==> config.mk <==
export PLATFORM = asap7
export DESIGN_NAME = mem_rd_arbiter_flat
export DESIGN_NICKNAME = d
export VERILOG_FILES = /design/src/rtl/mem_rd_arbiter_if.sv /design/src/rtl/mem_rd_arbiter.sv /design/src/flat_wrapper.sv
export SDC_FILE = /design/constraint.sdc
export NUM_CORES = 1
export LEC_CHECK = 0
export ABC_AREA = 1
export ABC_CLOCK_PERIOD_IN_PS = 190
export BUFFER_PORTS_ARGS = -buffer_cell BUFx2_ASAP7_75t_R
export CAP_MARGIN = 20
export CORE_ASPECT_RATIO = 0.9
export CORE_UTILIZATION = 34
export CORNER = TC
export CTS_CLUSTER_DIAMETER = 30
export DETAILED_ROUTE_END_ITERATION = 10
export PLACE_DENSITY = 0.79
export SYNTH_ARGS = -nofsm -noshare
export SYNTH_HDL_FRONTEND = slang
export SYNTH_SLANG_ARGS = --single-unit
==> constraint.sdc <==
# times in ps, capacitances in fF
create_clock -name clk -period 190 [get_ports clk]
set_clock_uncertainty 5 [all_clocks]
set_input_delay 19 -clock clk [delete_from_list [all_inputs] [get_ports clk]]
set_output_delay 19 -clock clk [all_outputs]
set_load 0.5 [all_outputs]
==> src/rtl/mem_rd_arbiter_if.sv <==
`default_nettype none
// ============================================================================
//  Module   : mem_rd_arbiter_if
//  Purpose  : One burst read channel: a request (start address and
//             beats-minus-1 length) followed by a stream of read beats.
//  Modports : master - issues requests and accepts beats
//                      (drives req_addr/req_len/req_valid and rd_ready)
//             slave  - accepts requests and returns beats
//                      (drives req_ready and rdata/rd_valid/rd_last)
//  Revision : 1.0 - initial release
// ============================================================================
interface mem_rd_arbiter_if #(
    parameter int DATA_WIDTH = 32,
    parameter int ADDR_WIDTH = 32
);
    logic [ADDR_WIDTH-1:0] req_addr;
    logic [4:0]            req_len;
    logic                  req_valid;
    logic                  req_ready;
    logic [DATA_WIDTH-1:0] rdata;
    logic                  rd_valid;
    logic                  rd_last;
    logic                  rd_ready;

    modport master (
        output req_addr, req_len, req_valid, rd_ready,
        input  req_ready, rdata, rd_valid, rd_last
    );

    modport slave (
        input  req_addr, req_len, req_valid, rd_ready,
        output req_ready, rdata, rd_valid, rd_last
    );
endinterface
`default_nettype wire

==> src/rtl/mem_rd_arbiter.sv <==
`default_nettype none
// ============================================================================
//  Module   : mem_rd_arbiter
//  Purpose  : Shares one memory burst read channel between the CPU data-side
//             read path (m0) and the DMA read channel (m1). The grant is held
//             from request acceptance until the last beat is handshaked, so
//             bursts never interleave; one burst is outstanding at a time.
//  Ports    : clk, rst (synchronous, active-low)
//             m0, m1  - requester channels (slave modport)
//             mem     - memory channel (master modport)
//             gnt_id  - granted port, meaningful while busy=1
//             busy    - 1 while a request or its data phase is in flight
//  Config   : MEM_ARB_RR_EN defined   -> round-robin between the two ports
//             MEM_ARB_RR_EN undefined -> fixed priority, m0 always wins
//  Revision : 1.0 - initial release
// ============================================================================
module mem_rd_arbiter #(
    parameter int DATA_WIDTH = 32,
    parameter int ADDR_WIDTH = 32
) (
    input  logic             clk,
    input  logic             rst,
    mem_rd_arbiter_if.slave  m0,
    mem_rd_arbiter_if.slave  m1,
    mem_rd_arbiter_if.master mem,
    output logic             gnt_id,
    output logic             busy
);

    typedef enum logic [2:0] {
        c_ST_IDLE = 3'b001,
        c_ST_REQ  = 3'b010,
        c_ST_DATA = 3'b100
    } state_t;

    localparam logic [DATA_WIDTH-1:0] c_DATA_ZERO = '0;
    localparam logic [ADDR_WIDTH-1:0] c_ADDR_ZERO = '0;

    state_t                r_state;
    state_t                w_state_nxt;
    logic                  r_gnt_id;
    logic [4:0]            r_beat_left;
    logic                  w_win;
    logic                  w_any_req;
    logic                  w_gnt_req_valid;
    logic                  w_gnt_rd_ready;
    logic [ADDR_WIDTH-1:0] w_gnt_addr;
    logic [4:0]            w_gnt_len;
    logic                  w_req_hs;
    logic                  w_rd_hs;

    assign w_any_req       = m0.req_valid | m1.req_valid;
    assign w_gnt_req_valid = r_gnt_id ? m1.req_valid : m0.req_valid;
    assign w_gnt_rd_ready  = r_gnt_id ? m1.rd_ready  : m0.rd_ready;
    assign w_gnt_addr      = r_gnt_id ? m1.req_addr  : m0.req_addr;
    assign w_gnt_len       = r_gnt_id ? m1.req_len   : m0.req_len;

`ifdef MEM_ARB_RR_EN
    // Port granted by the most recently completed burst. Reset to port 1 so
    // that port 0 wins the first contested arbitration.
    logic r_last_gnt;

    always_ff @(posedge clk) begin
        if (!rst) begin
            r_last_gnt <= 1'b1;
        end else if (w_rd_hs && mem.rd_last) begin
            r_last_gnt <= r_gnt_id;
        end
    end

    // Contested: the port not granted last wins; otherwise the lone requester.
    assign w_win = (m0.req_valid && m1.req_valid) ? ~r_last_gnt : m1.req_valid;
`else
    // Port 1 only wins when port 0 is not requesting.
    assign w_win = ~m0.req_valid;
`endif

    always_ff @(posedge clk) begin
        if (!rst) begin
            r_state     <= c_ST_IDLE;
            r_gnt_id    <= 1'b0;
            r_beat_left <= 5'd0;
        end else begin
            r_state <= w_state_nxt;
            if (r_state == c_ST_IDLE && w_any_req) begin
                r_gnt_id <= w_win;
            end
            if (w_req_hs) begin
                r_beat_left <= w_gnt_len;
            end else if (w_rd_hs && r_beat_left != 5'd0) begin
                r_beat_left <= r_beat_left - 5'd1;
            end
        end
    end

    // Outputs are gated by state so everything is zero in IDLE, which also
    // gives the reset values once the state register has been cleared.
    always_comb begin
        w_state_nxt   = r_state;
        w_req_hs      = 1'b0;
        w_rd_hs       = 1'b0;
        mem.req_addr  = c_ADDR_ZERO;
        mem.req_len   = 5'd0;
        mem.req_valid = 1'b0;
        mem.rd_ready  = 1'b0;
        m0.req_ready  = 1'b0;
        m0.rdata      = c_DATA_ZERO;
        m0.rd_valid   = 1'b0;
        m0.rd_last    = 1'b0;
        m1.req_ready  = 1'b0;
        m1.rdata      = c_DATA_ZERO;
        m1.rd_valid   = 1'b0;
        m1.rd_last    = 1'b0;

        unique case (r_state)
            c_ST_IDLE: begin
                if (w_any_req) begin
                    w_state_nxt = c_ST_REQ;
                end
            end
            c_ST_REQ: begin
                mem.req_addr  = w_gnt_addr;
                mem.req_len   = w_gnt_len;
                mem.req_valid = w_gnt_req_valid;
                if (r_gnt_id) begin
                    m1.req_ready = mem.req_ready;
                end else begin
                    m0.req_ready = mem.req_ready;
                end
                // A requester withdrawing before acceptance abandons the burst.
                if (!w_gnt_req_valid) begin
                    w_state_nxt = c_ST_IDLE;
                end else if (mem.req_ready) begin
                    w_req_hs    = 1'b1;
                    w_state_nxt = c_ST_DATA;
                end
            end
            c_ST_DATA: begin
                mem.rd_ready = w_gnt_rd_ready;
                if (r_gnt_id) begin
                    m1.rdata    = mem.rdata;
                    m1.rd_valid = mem.rd_valid;
                    m1.rd_last  = mem.rd_last;
                end else begin
                    m0.rdata    = mem.rdata;
                    m0.rd_valid = mem.rd_valid;
                    m0.rd_last  = mem.rd_last;
                end
                w_rd_hs = mem.rd_valid & w_gnt_rd_ready;
                if (w_rd_hs && mem.rd_last) begin
                    w_state_nxt = c_ST_IDLE;
                end
            end
            default: begin
                w_state_nxt = c_ST_IDLE;
            end
        endcase
    end

    assign busy   = (r_state != c_ST_IDLE);
    assign gnt_id = r_gnt_id;

    // The remaining-beat counter must have run out exactly when memory flags
    // the last beat; anything else means memory and requester disagree on
    // the burst length.
    a_last_beat_count: assert property (@(posedge clk) disable iff (!rst)
        (w_rd_hs && mem.rd_last) |-> (r_beat_left == 5'd0));

endmodule
`default_nettype wire

==> src/flat_wrapper.sv <==
// flat-port wrapper written by rule: the top's interface ports become plain ports
module mem_rd_arbiter_flat 
#(
    parameter int DATA_WIDTH = 32,
    parameter int ADDR_WIDTH = 32
)
  (clk, rst, gnt_id, busy, m0_req_addr, m0_req_len, m0_req_valid, m0_rd_ready, m0_req_ready, m0_rdata, m0_rd_valid, m0_rd_last, m1_req_addr, m1_req_len, m1_req_valid, m1_rd_ready, m1_req_ready, m1_rdata, m1_rd_valid, m1_rd_last, mem_req_addr, mem_req_len, mem_req_valid, mem_rd_ready, mem_req_ready, mem_rdata, mem_rd_valid, mem_rd_last);
  mem_rd_arbiter_if #(.DATA_WIDTH(DATA_WIDTH), .ADDR_WIDTH(ADDR_WIDTH)) m0_i ();
  mem_rd_arbiter_if #(.DATA_WIDTH(DATA_WIDTH), .ADDR_WIDTH(ADDR_WIDTH)) m1_i ();
  mem_rd_arbiter_if #(.DATA_WIDTH(DATA_WIDTH), .ADDR_WIDTH(ADDR_WIDTH)) mem_i ();
  input  logic clk;
  input  logic rst;
  output logic gnt_id;
  output logic busy;
  input wire logic [$bits(m0_i.req_addr)-1:0] m0_req_addr;
  input wire logic [$bits(m0_i.req_len)-1:0] m0_req_len;
  input wire logic [$bits(m0_i.req_valid)-1:0] m0_req_valid;
  input wire logic [$bits(m0_i.rd_ready)-1:0] m0_rd_ready;
  output wire logic [$bits(m0_i.req_ready)-1:0] m0_req_ready;
  output wire logic [$bits(m0_i.rdata)-1:0] m0_rdata;
  output wire logic [$bits(m0_i.rd_valid)-1:0] m0_rd_valid;
  output wire logic [$bits(m0_i.rd_last)-1:0] m0_rd_last;
  input wire logic [$bits(m1_i.req_addr)-1:0] m1_req_addr;
  input wire logic [$bits(m1_i.req_len)-1:0] m1_req_len;
  input wire logic [$bits(m1_i.req_valid)-1:0] m1_req_valid;
  input wire logic [$bits(m1_i.rd_ready)-1:0] m1_rd_ready;
  output wire logic [$bits(m1_i.req_ready)-1:0] m1_req_ready;
  output wire logic [$bits(m1_i.rdata)-1:0] m1_rdata;
  output wire logic [$bits(m1_i.rd_valid)-1:0] m1_rd_valid;
  output wire logic [$bits(m1_i.rd_last)-1:0] m1_rd_last;
  output wire logic [$bits(mem_i.req_addr)-1:0] mem_req_addr;
  output wire logic [$bits(mem_i.req_len)-1:0] mem_req_len;
  output wire logic [$bits(mem_i.req_valid)-1:0] mem_req_valid;
  output wire logic [$bits(mem_i.rd_ready)-1:0] mem_rd_ready;
  input wire logic [$bits(mem_i.req_ready)-1:0] mem_req_ready;
  input wire logic [$bits(mem_i.rdata)-1:0] mem_rdata;
  input wire logic [$bits(mem_i.rd_valid)-1:0] mem_rd_valid;
  input wire logic [$bits(mem_i.rd_last)-1:0] mem_rd_last;
  assign m0_i.req_addr = m0_req_addr;
  assign m0_i.req_len = m0_req_len;
  assign m0_i.req_valid = m0_req_valid;
  assign m0_i.rd_ready = m0_rd_ready;
  assign m0_req_ready = m0_i.req_ready;
  assign m0_rdata = m0_i.rdata;
  assign m0_rd_valid = m0_i.rd_valid;
  assign m0_rd_last = m0_i.rd_last;
  assign m1_i.req_addr = m1_req_addr;
  assign m1_i.req_len = m1_req_len;
  assign m1_i.req_valid = m1_req_valid;
  assign m1_i.rd_ready = m1_rd_ready;
  assign m1_req_ready = m1_i.req_ready;
  assign m1_rdata = m1_i.rdata;
  assign m1_rd_valid = m1_i.rd_valid;
  assign m1_rd_last = m1_i.rd_last;
  assign mem_req_addr = mem_i.req_addr;
  assign mem_req_len = mem_i.req_len;
  assign mem_req_valid = mem_i.req_valid;
  assign mem_rd_ready = mem_i.rd_ready;
  assign mem_i.req_ready = mem_req_ready;
  assign mem_i.rdata = mem_rdata;
  assign mem_i.rd_valid = mem_rd_valid;
  assign mem_i.rd_last = mem_rd_last;
  mem_rd_arbiter #(.DATA_WIDTH(DATA_WIDTH), .ADDR_WIDTH(ADDR_WIDTH)) u_core (.clk(clk), .rst(rst), .m0(m0_i), .m1(m1_i), .mem(mem_i), .gnt_id(gnt_id), .busy(busy));
endmodule
==> asap7_excerpts/config.mk <==
# From asap7/config.mk (excerpt)
# A value set with ?= is a default, which the design's own settings replace.
export DONT_USE_CELLS          = *x1p*_ASAP7* *xp*_ASAP7*
export DONT_USE_CELLS          += SDF* ICG*
export IO_PLACER_H             ?= M4
export IO_PLACER_V             ?= M5
export MIN_ROUTING_LAYER       ?= M2
export MIN_CLK_ROUTING_LAYER   ?= M4
export MAX_ROUTING_LAYER       ?= M7
==> asap7_excerpts/tech.lef <==
# From asap7/lef/asap7_tech_1x_201209.lef (excerpt)
LAYER M2
  TYPE ROUTING ;
  DIRECTION HORIZONTAL ;
  WIDTH 0.018 ;
  PITCH 0.045 0.036 ;
END M2
LAYER M3
  TYPE ROUTING ;
  DIRECTION VERTICAL ;
  PITCH 0.036 ;
  WIDTH 0.018 ;
END M3
LAYER M4
  TYPE ROUTING ;
  DIRECTION HORIZONTAL ;
  PITCH 0.048 ;
  WIDTH 0.024 ;
END M4
LAYER M5
  TYPE ROUTING ;
  DIRECTION VERTICAL ;
  PITCH 0.048 ;
  WIDTH 0.024 ;
END M5
LAYER M6
  TYPE ROUTING ;
  DIRECTION HORIZONTAL ;
  PITCH 0.064 ;
  WIDTH 0.032 ;
END M6
LAYER M7
  TYPE ROUTING ;
  DIRECTION VERTICAL ;
  PITCH 0.064 ;
  WIDTH 0.032 ;
  TYPE ROUTING ;
  DIRECTION VERTICAL ;
END M7
# From asap7/lef/asap7sc7p5t_28_R_1x_220121a.lef (excerpt)
SITE asap7sc7p5t
  CLASS CORE ;
  SIZE 0.054 BY 0.270 ;
END asap7sc7p5t
==> asap7_excerpts/setRC.tcl <==
# From asap7/setRC.tcl (excerpt)
# kohm/um and fF/um, for estimates until the routed wires are extracted.
set_layer_rc -layer M2 -resistance 4.62311E-02 -capacitance 1.84542E-01
set_layer_rc -layer M3 -resistance 3.63251E-02 -capacitance 1.53955E-01
set_layer_rc -layer M4 -resistance 2.03083E-02 -capacitance 1.89434E-01
set_layer_rc -layer M5 -resistance 1.93005E-02 -capacitance 1.71593E-01
set_layer_rc -layer M6 -resistance 1.18619E-02 -capacitance 1.76146E-01
set_layer_rc -layer M7 -resistance 1.25311E-02 -capacitance 1.47030E-01
set_wire_rc -signal -resistance 3.23151E-02 -capacitance 1.73323E-01
set_wire_rc -clock -resistance 5.13971E-02 -capacitance 1.44549E-01
==> asap7_excerpts/cells.lib <==
/* Excerpt of the cell library that the flow read, with its values unchanged. It holds, for a
   selection of cell families, the type with the most total area after synthesis of the first run.
   It also covers part of the worst setup path after synthesis of the first run. Some of that path's
   arcs have their delay table, with only the index points near the path's slews and loads. All
   files have the units and conditions of the first. Everything else is left out. */
/* asap7/lib/NLDM/asap7sc7p5t_AO_RVT_TT_nldm_211120.lib.gz */
library (asap7sc7p5t_AO_RVT_TT_nldm_211120) {
  delay_model : table_lookup;
  capacitive_load_unit (1,ff);
  leakage_power_unit : "1pW";
  time_unit : "1ps";
  voltage_unit : "1V";
  nom_temperature : 25;
  nom_voltage : 0.7;
  operating_conditions (PVT_0P7V_25C) {
    process : 1;
    temperature : 25;
    voltage : 0.7;
  }
  cell (AO21x1_ASAP7_75t_R) {
    area : 0.08748;
    leakage_power () {
      value : 121.333;
    }
    pin (Y) {
      direction : output;
      function : "(A1 * A2) + (B)";
    }
    pin (A1) {
      direction : input;
      capacitance : 0.556025;
    }
    pin (A2) {
      direction : input;
      capacitance : 0.57002;
    }
    pin (B) {
      direction : input;
      capacitance : 0.570737;
    }
  }
}
/* asap7/lib/NLDM/asap7sc7p5t_INVBUF_RVT_TT_nldm_220122.lib.gz */
library (asap7sc7p5t_INVBUF_RVT_TT_nldm_211120) {
  lu_table_template (delay_template_7x7_x1) {
    variable_1 : input_net_transition;
    variable_2 : total_output_net_capacitance;
  }
  cell (BUFx12f_ASAP7_75t_R) {
    area : 0.26244;
    leakage_power () {
      value : 818.545;
    }
    pin (Y) {
      direction : output;
      function : "A";
      timing () {
        related_pin : "A";
        timing_sense : positive_unate;
        timing_type : combinational;
        cell_rise (delay_template_7x7_x1) {
          index_1 ("10, 20, 40");
          index_2 ("5.76, 11.52");
          values ( \
            "16.961, 19.547", \
            "20.194, 22.7676", \
            "25.062, 27.7024" \
          );
        }
      }
    }
    pin (A) {
      direction : input;
      capacitance : 2.34288;
    }
  }
  cell (INVx1_ASAP7_75t_R) {
    area : 0.04374;
    leakage_power () {
      value : 51.1588;
    }
    pin (Y) {
      direction : output;
      function : "!A";
    }
    pin (A) {
      direction : input;
      capacitance : 0.619928;
    }
  }
  cell (INVx2_ASAP7_75t_R) {
    area : 0.05832;
    pin (Y) {
      direction : output;
      function : "!A";
      timing () {
        related_pin : "A";
        timing_sense : negative_unate;
        timing_type : combinational;
        cell_fall (delay_template_7x7_x1) {
          index_1 ("40, 80");
          index_2 ("1.44, 2.88, 5.76");
          values ( \
            "12.5998, 17.2747, 24.2315", \
            "16.4394, 22.9061, 32.6405" \
          );
        }
      }
    }
    pin (A) {
      direction : input;
      capacitance : 1.19281;
    }
  }
  cell (INVx3_ASAP7_75t_R) {
    area : 0.0729;
    pin (Y) {
      direction : output;
      function : "!A";
      timing () {
        related_pin : "A";
        timing_sense : negative_unate;
        timing_type : combinational;
        cell_rise (delay_template_7x7_x1) {
          index_1 ("20, 40, 80");
          index_2 ("1.44, 2.88, 5.76");
          values ( \
            "9.74644, 12.6132, 17.0909", \
            "12.9711, 17.0825, 23.2044", \
            "17.4145, 23.0968, 31.5099" \
          );
        }
      }
    }
    pin (A) {
      direction : input;
      capacitance : 1.76686;
    }
  }
}
/* asap7/lib/NLDM/asap7sc7p5t_SEQ_RVT_TT_nldm_220123.lib */
library (asap7sc7p5t_SEQ_RVT_TT_nldm_220123) {
  lu_table_template (delay_template_7x7) {
    variable_1 : input_net_transition;
    variable_2 : total_output_net_capacitance;
  }
  cell (DFFHQNx1_ASAP7_75t_R) {
    area : 0.2916;
    pin (QN) {
      direction : output;
      function : "IQN";
      timing () {
        related_pin : "CLK";
        timing_sense : non_unate;
        timing_type : rising_edge;
        cell_rise (delay_template_7x7) {
          index_1 ("5, 10, 20");
          index_2 ("1.44, 2.88, 5.76");
          values ( \
            "51.7585, 59.6949, 73.0025", \
            "53.4897, 61.4278, 74.7336", \
            "56.7494, 64.6866, 77.9935" \
          );
        }
      }
    }
    pin (CLK) {
      direction : input;
      capacitance : 0.474736;
    }
    pin (D) {
      direction : input;
      capacitance : 0.558822;
    }
    ff (IQN,IQNN) {
      clocked_on : "CLK";
      next_state : "!D";
    }
  }
}
/* asap7/lib/NLDM/asap7sc7p5t_SIMPLE_RVT_TT_nldm_211120.lib.gz */
library (asap7sc7p5t_SIMPLE_RVT_TT_nldm_211120) {
  lu_table_template (delay_template_7x7_x1) {
    variable_1 : input_net_transition;
    variable_2 : total_output_net_capacitance;
  }
  cell (AND2x2_ASAP7_75t_R) {
    area : 0.08748;
    leakage_power () {
      value : 149.786;
    }
    pin (Y) {
      direction : output;
      function : "(A * B)";
    }
    pin (A) {
      direction : input;
      capacitance : 0.483326;
    }
    pin (B) {
      direction : input;
      capacitance : 0.526322;
    }
  }
  cell (AND2x4_ASAP7_75t_R) {
    area : 0.1458;
    pin (Y) {
      direction : output;
      function : "(A * B)";
      timing () {
        related_pin : "A";
        timing_sense : positive_unate;
        timing_type : combinational;
        cell_rise (delay_template_7x7_x1) {
          index_1 ("10, 20");
          index_2 ("2.88, 5.76");
          values ( \
            "20.2724, 23.8726", \
            "22.5396, 26.1256" \
          );
        }
      }
    }
    pin (A) {
      direction : input;
      capacitance : 1.02282;
    }
    pin (B) {
      direction : input;
      capacitance : 0.986417;
    }
  }
  cell (NOR2x1_ASAP7_75t_R) {
    area : 0.08748;
    leakage_power () {
      value : 82.0628;
    }
    pin (Y) {
      direction : output;
      function : "(!A * !B)";
    }
    pin (A) {
      direction : input;
      capacitance : 1.00136;
    }
    pin (B) {
      direction : input;
      capacitance : 1.01718;
    }
  }
  cell (OR3x2_ASAP7_75t_R) {
    area : 0.10206;
    pin (Y) {
      direction : output;
      function : "(A) + (B) + (C)";
      timing () {
        related_pin : "A";
        timing_sense : positive_unate;
        timing_type : combinational;
        cell_fall (delay_template_7x7_x1) {
          index_1 ("10, 20, 40");
          index_2 ("1.44, 2.88, 5.76");
          values ( \
            "33.7631, 37.9103, 44.5326", \
            "36.3587, 40.5017, 47.1283", \
            "42.4764, 46.6006, 53.2146" \
          );
        }
      }
    }
    pin (A) {
      direction : input;
      capacitance : 0.59146;
    }
    pin (B) {
      direction : input;
      capacitance : 0.551112;
    }
    pin (C) {
      direction : input;
      capacitance : 0.58047;
    }
  }
}
Cells and area after synthesis of the first run, for the excerpt's cell types
cells by type
  library cell                   count  total area (µm²)
  AND2x2                         68     5.949
  NOR2x1                         50     4.374
  AO21x1                         38     3.324
  BUFx12f                        8      2.100
  INVx1                          37     1.618
  AND2x4                         11     1.604
  DFFHQNx1                       4      1.166
  INVx2                          3      0.175
  INVx3                          2      0.146
  OR3x2                          1      0.102
  types not in the excerpt (14)  50     6.226
  all cells                      272    26.783

Slew, load and delay along the worst setup path after synthesis of the first run
No wires, ideal clock.

start of the path
  path kind = flip-flop to output port
  launch clock arrival = 0.0 ps

arcs
  library cell  pins     transitions  slew at the input (ps)  load (fF)  cell delay (ps)
  DFFHQNx1      CLK->QN  rise->rise   0.0                     3.58       61.2
  INVx2         A->Y     rise->fall   42.9                    1.59       13.4
  OR3x2         A->Y     fall->fall   14.6                    3.70       41.0
  INVx3         A->Y     fall->rise   22.5                    3.41       14.0
  BUFx12f       A->Y     rise->rise   15.9                    6.90       19.4
  BUFx12f       A->Y     rise->rise   10.4                    10.23      19.1
  AND2x4        A->Y     rise->rise   12.9                    0.50       18.0

at the end point
  arrival time = 186.0 ps
  required time = 166.0 ps
  setup slack = -20.0 ps

==> results_dict.tcl, run 1 <==
set metrics [dict create \
    final_cell_mix "BUFx2, NOR2x2, AND2x2, AO21x1, INVx1" \
    clk_pin_slew_worst_paths_ps 10 \
    cts_tree "done" \
    dr.first_iter.drc_count 33 \
    grt_max_degree 34 \
    synthTopCellsByArea "AND2x2, NOR2x1, AO21x1, NOR2x2, BUFx12f" \
    place_hpwl_um 837 \
    crit_slowest_cell "DFFHQNx1" \
    status "finished with violations" \
    sw_frac_of_total_pct 37.5 \
    power.density_mw_per_mm2 5740 \
    drtAntennaViolNets 0 \
    die_h_um 10.4 \
    num_antenna_cells 0 \
    layout_commonest_cell "BUFx2" \
    holdWs_ps 11.0 \
    cp_top_family "flip-flops" \
    grt_pass1_wl_um 1440 \
    ys_types 24 \
    core_area_sq_um 75.2 \
    path_class "register to output pin" \
    utilization_pct 66.6 \
    pwr-share-clk_pct 8.9 \
    fillCellCount 381 \
    firstDrtPassIters 3 \
    yosysTopAreaCellShare_pct 22.2 \
    reg2reg_depth 8 \
    netlist_area_sq_um 26.8 \
    power_frac_seq_pct 11.2 \
    whs_path_depth 3 \
    yosysSeqAreaShare_pct 4.35 \
    h-tree-depth 1 \
    drt_wl_total_um 929 \
    cts_inserted_buffers 3 \
    io_buffers 225 \
    clock.fmax_ghz 3.85 \
    crit_path_max_incr_delay_ps 64 \
    drt-vias-per-instance 5.41 \
    cp_cell_sequence "BUFx6f > AND2x2 > AO21x1 > AND2x2 > BUFx2" \
    synthCells 272 \
    finalCriticalPeriod_ps 260 \
    critPathLaunchType "register" \
    initial_core_util_pct 35.6 \
    rows 30 \
    violations "setup timing" \
    critPathCaptureType "output pin" \
    hold_violations 0 \
    max_slew_margin_pct 83.0 \
    grt_pass1_vias 3121 \
    arrival_ps 236 \
    path_max_fanout 33 \
    numClockSinks 4 \
    netSwitchingPower_mw 0.108 \
    drc 0 \
    drive_gt1_share_pct 80.9 \
    syn_nets 387 \
    yosys_warnings 1 \
    pin_count 226 \
    ys_seq_elements 4 \
    slew_violations 0 \
    syn_area_per_cell_sq_um 0.0985 \
    p_comb_share_pct 79.9 \
    critPathMostFrequentCell "AND2x2" \
    maxCapViolations 0 \
    rsz0062_at_grt "yes" \
    layout_setup_ws_ps -69.7 \
    place.gp.congestion 0.558 \
    setup_viol_count_final 113 \
    vias 3096 \
    vdd_drop_max_mv 2.58 \
    leakage_nw 61.3 \
    grt_use_total_pct 9.23 \
    fin_crit_sh_pct 137 \
    detail_route.wl_per_cell_um 1.62 \
    syn_to_final_growth_pct 87.0 \
    worstMarginPinSlew_ps 54.5 \
    worstPathRequired_ps 166 \
    clock_path_buffers 2 \
    hp-class "primary input to register" \
    p_int_mw 0.180 \
    synth_top_cell_by_area "AND2x2" \
    die_area_sq_um 118 \
    path_buf_inv 2 \
    p_total_mw 0.287 \
    die_w_um 11.4 \
    nets 629 \
    cts-root-buf "BUFx2" \
    clock_latency_ps 35 \
    grt_overflow_total 0 \
    path_depth 5 \
]
Yosys cell counts (all sizes together):
| master | n |
|---|---|
| NOR2 | 72 |
| INV | 42 |
| OR3 | 1 |
| AO21 | 38 |
| DFFHQN | 4 |
| AOI21 | 4 |
| OA211 | 1 |
| OAI21 | 1 |
| AND2 | 79 |
| NAND3 | 2 |
| OR2 | 1 |
| NAND2 | 5 |
| AND3 | 3 |
| OA21 | 1 |
| BUF | 18 |
power by group through the flow:
stage	sequential (mW)	clock, mW	combinational [mW]
after floorplan	0.0335	0	0.141
after detailed placement	0.0326	0	0.208
after global placement	0.0326	0	0.206
after global routing	0.0324	0.0269	0.241
final	0.0321	0.0256	0.230
after CTS	0.0321	0.0259	0.219
sequential cells by signal, indices dropped and copies added, names as in the netlist:
register / count
u_core.r_state: 3
u_core.gnt_id: 1
tightest hold or removal path, stage by stage:
cell,delay (ps)
BUFx2,13
BUFx2,21
NAND2x1,9
kinds of logic (layout without fill, tap and decap cells):
logic type / count (synthesis) / after routing / share of synthesized area, %
AOI/OAI and AO/OA: 45 / 45 / 15.4
buffers and inverters: 60 / 300 / 17.9
DFF: 4 / 4 / 4.35
and+or+nand+nor: 163 / 163 / 62.4
metal layers:
layer | global-route usage, % | wire length (um) | share of wire (%) | vias to the layer above
M7 | 0 | 0 | 0 | -
M6 | 0 | 0 | 0 | 0
M5 | 5.15 | 97 | 10 | 0
M4 | 5.82 | 165 | 18 | 110
M3 | 16.0 | 373 | 40 | 273
M2 | 18.8 | 293 | 32 | 1426
M1 | - | - | - | 1287
cell type report:
type	count	area, sq um	area share, %
repair buffers	255	21.4	42.8
clock buffers	3	0.219	0.437
well taps	60	1.75	3.49
flip-flops and latches	4	1.17	2.33
multi-input cells	208	23.6	47.1
inverters	42	1.94	3.87
path summary, 6_finish.rpt:
| check | slack (ps) | start | to |
|---|---|---|---|
| setup / recovery | -70 | u_core.gnt_id | mem_req_len[2] |
| hold / removal | 11 | rst | u_core.r_state[0] |
| setup reg to reg | -42 | u_core.gnt_id | u_core.r_state[1] |
| hold reg to reg | 115 | u_core.r_state[2] | u_core.r_state[2] |
repair_timing:
action,CTS,global route
pin swaps,1,4
endpoints found under the hold margin,1,0
gates resized for setup,35,20
setup buffers,1,5
hold buffers,1,0
cloned,1,0
setup endpoints to repair,114,115
stage by stage:
stage          TNS [ps]  area [sq um]  worst slack (ps)  cells
2_1_floorplan     -1522          29.2             -20.0    272
3_5_place_dp      -2447          47.5             -26.2    562
6_report          -6878          50.1             -69.7    572
5_1_grt           -7696          50.1             -74.2    572
3_3_place_gp      -2294          47.5             -24.1    562
4_1_cts           -6719          48.9             -65.0    568
No activity file was read; power rests on OpenSTA's default activity.
==> inputs of run 2 (changes only) <==
--- a/config.mk
+++ b/config.mk
@@ -5,16 +5,15 @@
 export SDC_FILE = /design/constraint.sdc
 export NUM_CORES = 1
 export LEC_CHECK = 0
-export ABC_AREA = 1
 export ABC_CLOCK_PERIOD_IN_PS = 190
 export BUFFER_PORTS_ARGS = -buffer_cell BUFx2_ASAP7_75t_R
 export CAP_MARGIN = 20
 export CORE_ASPECT_RATIO = 0.9
-export CORE_UTILIZATION = 34
+export CORE_UTILIZATION = 31
 export CORNER = TC
 export CTS_CLUSTER_DIAMETER = 30
 export DETAILED_ROUTE_END_ITERATION = 10
-export PLACE_DENSITY = 0.79
+export PLACE_DENSITY = 0.8
 export SYNTH_ARGS = -nofsm -noshare
 export SYNTH_HDL_FRONTEND = slang
 export SYNTH_SLANG_ARGS = --single-unit
==> results_dict.tcl, run 2 <==
set metrics [dict create \
    status "finished with violations" \
    violations "setup timing" \
    yosysTopAreaCellShare_pct 60.2 \
    grt_pass1_wl_um 1410 \
    fillCellCount 354 \
    async_flop_share_pct 0 \
    instances_no_fill 531 \
    synthCells 235 \
    critPathCaptureType "output pin" \
    dr.first_iter.drc_count 33 \
    rsz0062_at_grt "yes" \
    detail_route.wl_per_cell_um 1.92 \
    core_area_sq_um 65.3 \
    setup_tns_ps -7211 \
    clock_latency_ps 34 \
    ys_types 17 \
    largest_reg_flops 3 \
    power.density_mw_per_mm2 6700 \
    dp_cells 514 \
    numClockSinks 4 \
    clock_path_buffers 2 \
    yosysSeqAreaShare_pct 5.54 \
    drt_wl_total_um 1020 \
    cp_cell_sequence "INVx2 > OR3x2 > NOR2x2 > BUFx6f > AND2x2 > BUFx2" \
    grt_overflow_total 0 \
    layout_commonest_cell "BUFx2" \
    path_max_fanout 8 \
    ys_seq_elements 4 \
    cp_top_family "simple AND/OR/NAND/NOR gates" \
    crit_path_max_incr_delay_ps 59 \
    fin_crit_sh_pct 137 \
    initial_core_util_pct 32.2 \
    grt_max_degree 27 \
    worstMarginPinSlew_ps 42.3 \
    syn_to_final_growth_pct 117 \
    io_buffers 225 \
    slew_violations 0 \
    nets 592 \
    h-tree-depth 1 \
    pin_count 226 \
    cts_inserted_buffers 3 \
    vdd_drop_max_mv 1.94 \
    drtAntennaViolNets 0 \
    num_antenna_cells 0 \
    grt_pass1_vias 2894 \
    place_area_sq_um 39.8 \
    syn_area_per_cell_sq_um 0.0896 \
    regMostFlops "u_core.r_state" \
    die_h_um 9.82 \
    arrival_ps 236 \
    max_slew_margin_pct 86.8 \
    p_total_mw 0.306 \
    place.gp.congestion 0.542 \
    setup_viol_count_final 115 \
    place_hpwl_um 786 \
    fin_area_sq_um 45.6 \
    syn_nets 350 \
    cts-root-buf "BUFx2" \
    finalCriticalPeriod_ps 260 \
    synthTopCellsByArea "AND2x2, AO21x1, BUFx2, DFFHQNx1, AND3x1" \
    drive_gt1_share_pct 87.6 \
    grt_use_total_pct 10.4 \
    firstDrtPassIters 4 \
    clk_pin_slew_worst_paths_ps 9 \
    maxCapViolations 0 \
    worstPathRequired_ps 166 \
    drc 0 \
    drt-vias-per-instance 5.82 \
    clock.fmax_ghz 3.84 \
    vias 3090 \
    synth_top_cell_by_area "AND2x2" \
    layout_setup_ws_ps -70.1 \
    path_class "register to output pin" \
    hold_violations 0 \
    critPathLaunchType "register" \
    path_buf_inv 3 \
    cts_tree "done" \
    die_area_sq_um 105 \
    utilization_pct 69.9 \
    synthTopCellsByCount "AND2x2, AO21x1, BUFx2" \
    yosys_warnings 1 \
    leakage_nw 62.8 \
    netlist_area_sq_um 21.1 \
    synth_most_common_cell "AND2x2" \
    die_w_um 10.7 \
    ys.flop_type "DFFHQNx1" \
    rows 28 \
    crit_slowest_cell "DFFHQNx1" \
    final_cell_mix "BUFx2, AND2x2, AO21x1, BUFx3, AND2x4" \
    hp-class "primary input to register" \
]
[run 2: cell types whose count changed after synthesis, sizes merged, moves of 3 or more]
cell and delta:
AND2 +66, AND3 +3, AO21 +3, AOI21 -4, INV -35, NAND2 -3
NOR2 -69
[run 2: logic make-up (layout without fill, tap and decap cells)]
| family | after synthesis | in the layout | synth area share, % |
|---|---|---|---|
| AND/OR/NAND/NOR | 161 | 161 | 67.4 |
| buffers and inverters | 25 | 265 | 7.96 |
| flip-flops | 4 | 4 | 5.54 |
| AO/OA/AOI/OAI | 45 | 45 | 19.1 |
[run 2: final timing paths]
check,startpoint,depth (start not counted),slack (ps),to
hold reg to reg,u_core.r_state[2],2,87,u_core.r_state[2]
setup / recovery,u_core.r_state[0],6,-70,m1_rdata[22]
hold / removal,rst,2,4,u_core.r_state[1]
setup reg to reg,u_core.gnt_id,7,-49,u_core.r_state[0]
[run 2: final cells by class]
cell class	count	area (sq um)	share of cell area [%]
Sequential cell	4	1.18	2.59
Inverter	7	0.467	1.02
Timing Repair Buffer	255	22.0	48.2
Tap cell	56	1.63	3.58
Multi-Input combinational cell	206	20.1	44.1
Clock buffer	3	0.219	0.479
[run 2: power breakdown]
group	switching [mW]	total, mW	leakage [nW]	internal, mW
Combinational	0.0858	0.248	61.6	0.162
Clock	0.00966	0.0255	0.205	0.0158
Sequential	0.00263	0.0326	0.949	0.0300
[run 2: per-stage QoR]
| step | hold slack, ps | setup slack (ps) |
|---|---|---|
| floorplan | 17.1 | -21.7 |
| global placement | 40.8 | -32.0 |
| detailed placement | 40.7 | -34.8 |
| CTS | 3.83 | -68.4 |
| global route | 3.54 | -77.5 |
| finish | 4.36 | -70.1 |
[run 2: repair_timing]
action / 4_1_cts / 5_1_grt
endpoints found under the setup margin: 115 / 115
pin swaps: 12 / 23
resized for setup: 54 / 65
setup buffers: 7 / 1
cloned: 5 / 4
hold buffers: 0 / 0
[run 2: routing by layer]
metal  share of wire (%)  up-vias  track usage (%)  routed length [um]
M1                     -     1218                -                   -
M2                    33     1473             21.0                 332
M3                    42      288             19.0                 425
M4                    16      111             5.48                 168
M5                   9.1        0             5.89                  93
M6                     0        0                0                   0
M7                     0        -                0                   0
==> inputs of run 3 (changes only) <==
--- a/config.mk
+++ b/config.mk
@@ -9,10 +9,13 @@
 export BUFFER_PORTS_ARGS = -buffer_cell BUFx2_ASAP7_75t_R
 export CAP_MARGIN = 20
 export CORE_ASPECT_RATIO = 0.9
+export CORE_MARGIN = 3
 export CORE_UTILIZATION = 31
 export CORNER = TC
 export CTS_CLUSTER_DIAMETER = 30
 export DETAILED_ROUTE_END_ITERATION = 10
+export GPL_ROUTABILITY_DRIVEN = 0
+export MAX_ROUTING_LAYER = M5
 export PLACE_DENSITY = 0.8
 export SYNTH_ARGS = -nofsm -noshare
 export SYNTH_HDL_FRONTEND = slang
==> results_dict.tcl, run 3 (synthesized netlist as in run 2, its figures left out) <==
set metrics [dict create \
    status "finished with violations" \
    violations "setup timing" \
    drc 0 \
    path_class "register to output pin" \
    vdd_drop_max_mv 1.89 \
    instances_no_fill 526 \
    crit_path_max_incr_delay_ps 63 \
    pin_count 226 \
    worstPathRequired_ps 166 \
    numClockSinks 4 \
    syn_to_final_growth_pct 106 \
    place_hpwl_um 1250 \
    setup_viol_count_final 115 \
    worstHoldStart "rst" \
    p_comb_share_pct 79.6 \
    critPathLaunchType "register" \
    die_w_um 14.7 \
    crit_slowest_cell "DFFHQNx2" \
    io_buffers 225 \
    largest_reg_flops 3 \
    die_area_sq_um 203 \
    grt_overflow_total 0 \
    clock.fmax_ghz 3.81 \
    finalCriticalPeriod_ps 262 \
    grt_use_total_pct 9.81 \
    dp_cells 510 \
    power_frac_seq_pct 11.4 \
    holdWs_ps 4.66 \
    pre_cts_ws_ps -36.0 \
    startpoint "u_core.gnt_id" \
    leakage_nw 57.9 \
    path_max_fanout 12 \
    core_area_sq_um 65.3 \
    drive_gt1_share_pct 87.4 \
    netSwitchingPower_mw 0.0931 \
    slew_violations 0 \
    cts_hold_buf 0 \
    cts-root-buf "BUFx2" \
    fin_crit_sh_pct 138 \
    cp_cell_sequence "BUFx6f > BUFx6f > NOR2x2 > BUFx6f > AND2x2 > BUFx2" \
    grt_pass1_vias 2864 \
    pwr-share-clk_pct 9.0 \
    worstMarginPinSlew_ps 47.6 \
    power.density_mw_per_mm2 6560 \
    grt_max_degree 27 \
    utilization_pct 66.4 \
    layout_setup_ws_ps -72.4 \
    h-tree-depth 1 \
    layout_commonest_cell "BUFx2" \
    dr.first_iter.drc_count 32 \
    die_h_um 13.8 \
    p_int_mw 0.191 \
    whs_path_depth 2 \
    arrival_ps 238 \
    max_slew_margin_pct 85.1 \
    regToRegStartpoint "u_core.gnt_id" \
    detail_route.wl_per_cell_um 2.75 \
    vias 2989 \
    final_cell_mix "BUFx2, AND2x2, BUFx3, AO21x1, BUFx6f" \
    firstDrtPassIters 4 \
    place_area_sq_um 39.2 \
    fin_area_sq_um 43.4 \
    hp-class "primary input to register" \
    cts_tree "done" \
    critPathMostFrequentCell "BUFx6f" \
    initial_core_util_pct 32.2 \
    hold_violations 0 \
    rsz0062_at_grt "yes" \
    drt_wl_total_um 1450 \
    grt_pass1_wl_um 1850 \
    regMostFlops "u_core.r_state" \
    nets 587 \
    maxCapViolations 0 \
    critPathCaptureType "output pin" \
    num_antenna_cells 0 \
    clock_latency_ps 34 \
    drt-vias-per-instance 5.68 \
    drtAntennaViolNets 0 \
    clk_pin_slew_worst_paths_ps 10 \
    cts_inserted_buffers 3 \
    clock_path_buffers 2 \
    sw_frac_of_total_pct 32.7 \
    rows 28 \
    reg2reg_depth 7 \
]
==> run 3: cell count changes in the layout (fill, tap and decap cells not counted), sizes merged <==
cell and delta:
BUF -5
==> run 3: layout make-up <==
| type | count | area [sq um] |
|---|---|---|
| clock buffers | 3 | 0.219 |
| well taps | 56 | 1.63 |
| repair buffers | 250 | 20.7 |
| flip-flops and latches | 4 | 1.18 |
| inverters | 7 | 0.437 |
| multi-input cells | 206 | 19.2 |
| fillers | 374 | 22.0 |
==> run 3: power by group through the flow <==
stage | clock [mW] | combinational, mW | sequential, mW
finish | 0.0256 | 0.226 | 0.0325
CTS | 0.0259 | 0.196 | 0.0340
global route | 0.0275 | 0.237 | 0.0327
global placement | 0 | 0.181 | 0.0334
floorplan | 0 | 0.111 | 0.0333
detailed placement | 0 | 0.183 | 0.0334
==> run 3: per-stage QoR <==
step | power [mW] | TNS, ps
finish | 0.284 | -7171
global route | 0.297 | -8007
CTS | 0.256 | -7357
detailed placement | 0.217 | -3199
global placement | 0.215 | -3056
floorplan | 0.144 | -1342
==> run 3: final timing paths <==
| check | to | slack [ps] |
|---|---|---|
| setup reg to reg | u_core.r_state[0] | -47 |
| hold / removal | u_core.r_state[1] | 5 |
| hold reg to reg | u_core.r_state[2] | 90 |
| setup / recovery | m1_rd_valid | -72 |
==> run 3: metal layers <==
metal | global-route usage, % | wire [um]
M2 | 13.3 | 483
M3 | 13.1 | 560
M4 | 7.35 | 265
M5 | 3.85 | 139
M6 | - | 0
M7 | - | 0
==> run 3: repair_timing <==
action,CTS,global route
resized for setup,16,82
cloned,2,7
pin swaps,7,13
setup buffers,2,3
setup endpoints to repair,115,115
==> run 3: critical path, delay by kind of cell, from the launching register on <==
kind          cells  cell delay [ps]
buf+inv           4               95
flops             1               63
simple gates      2               40
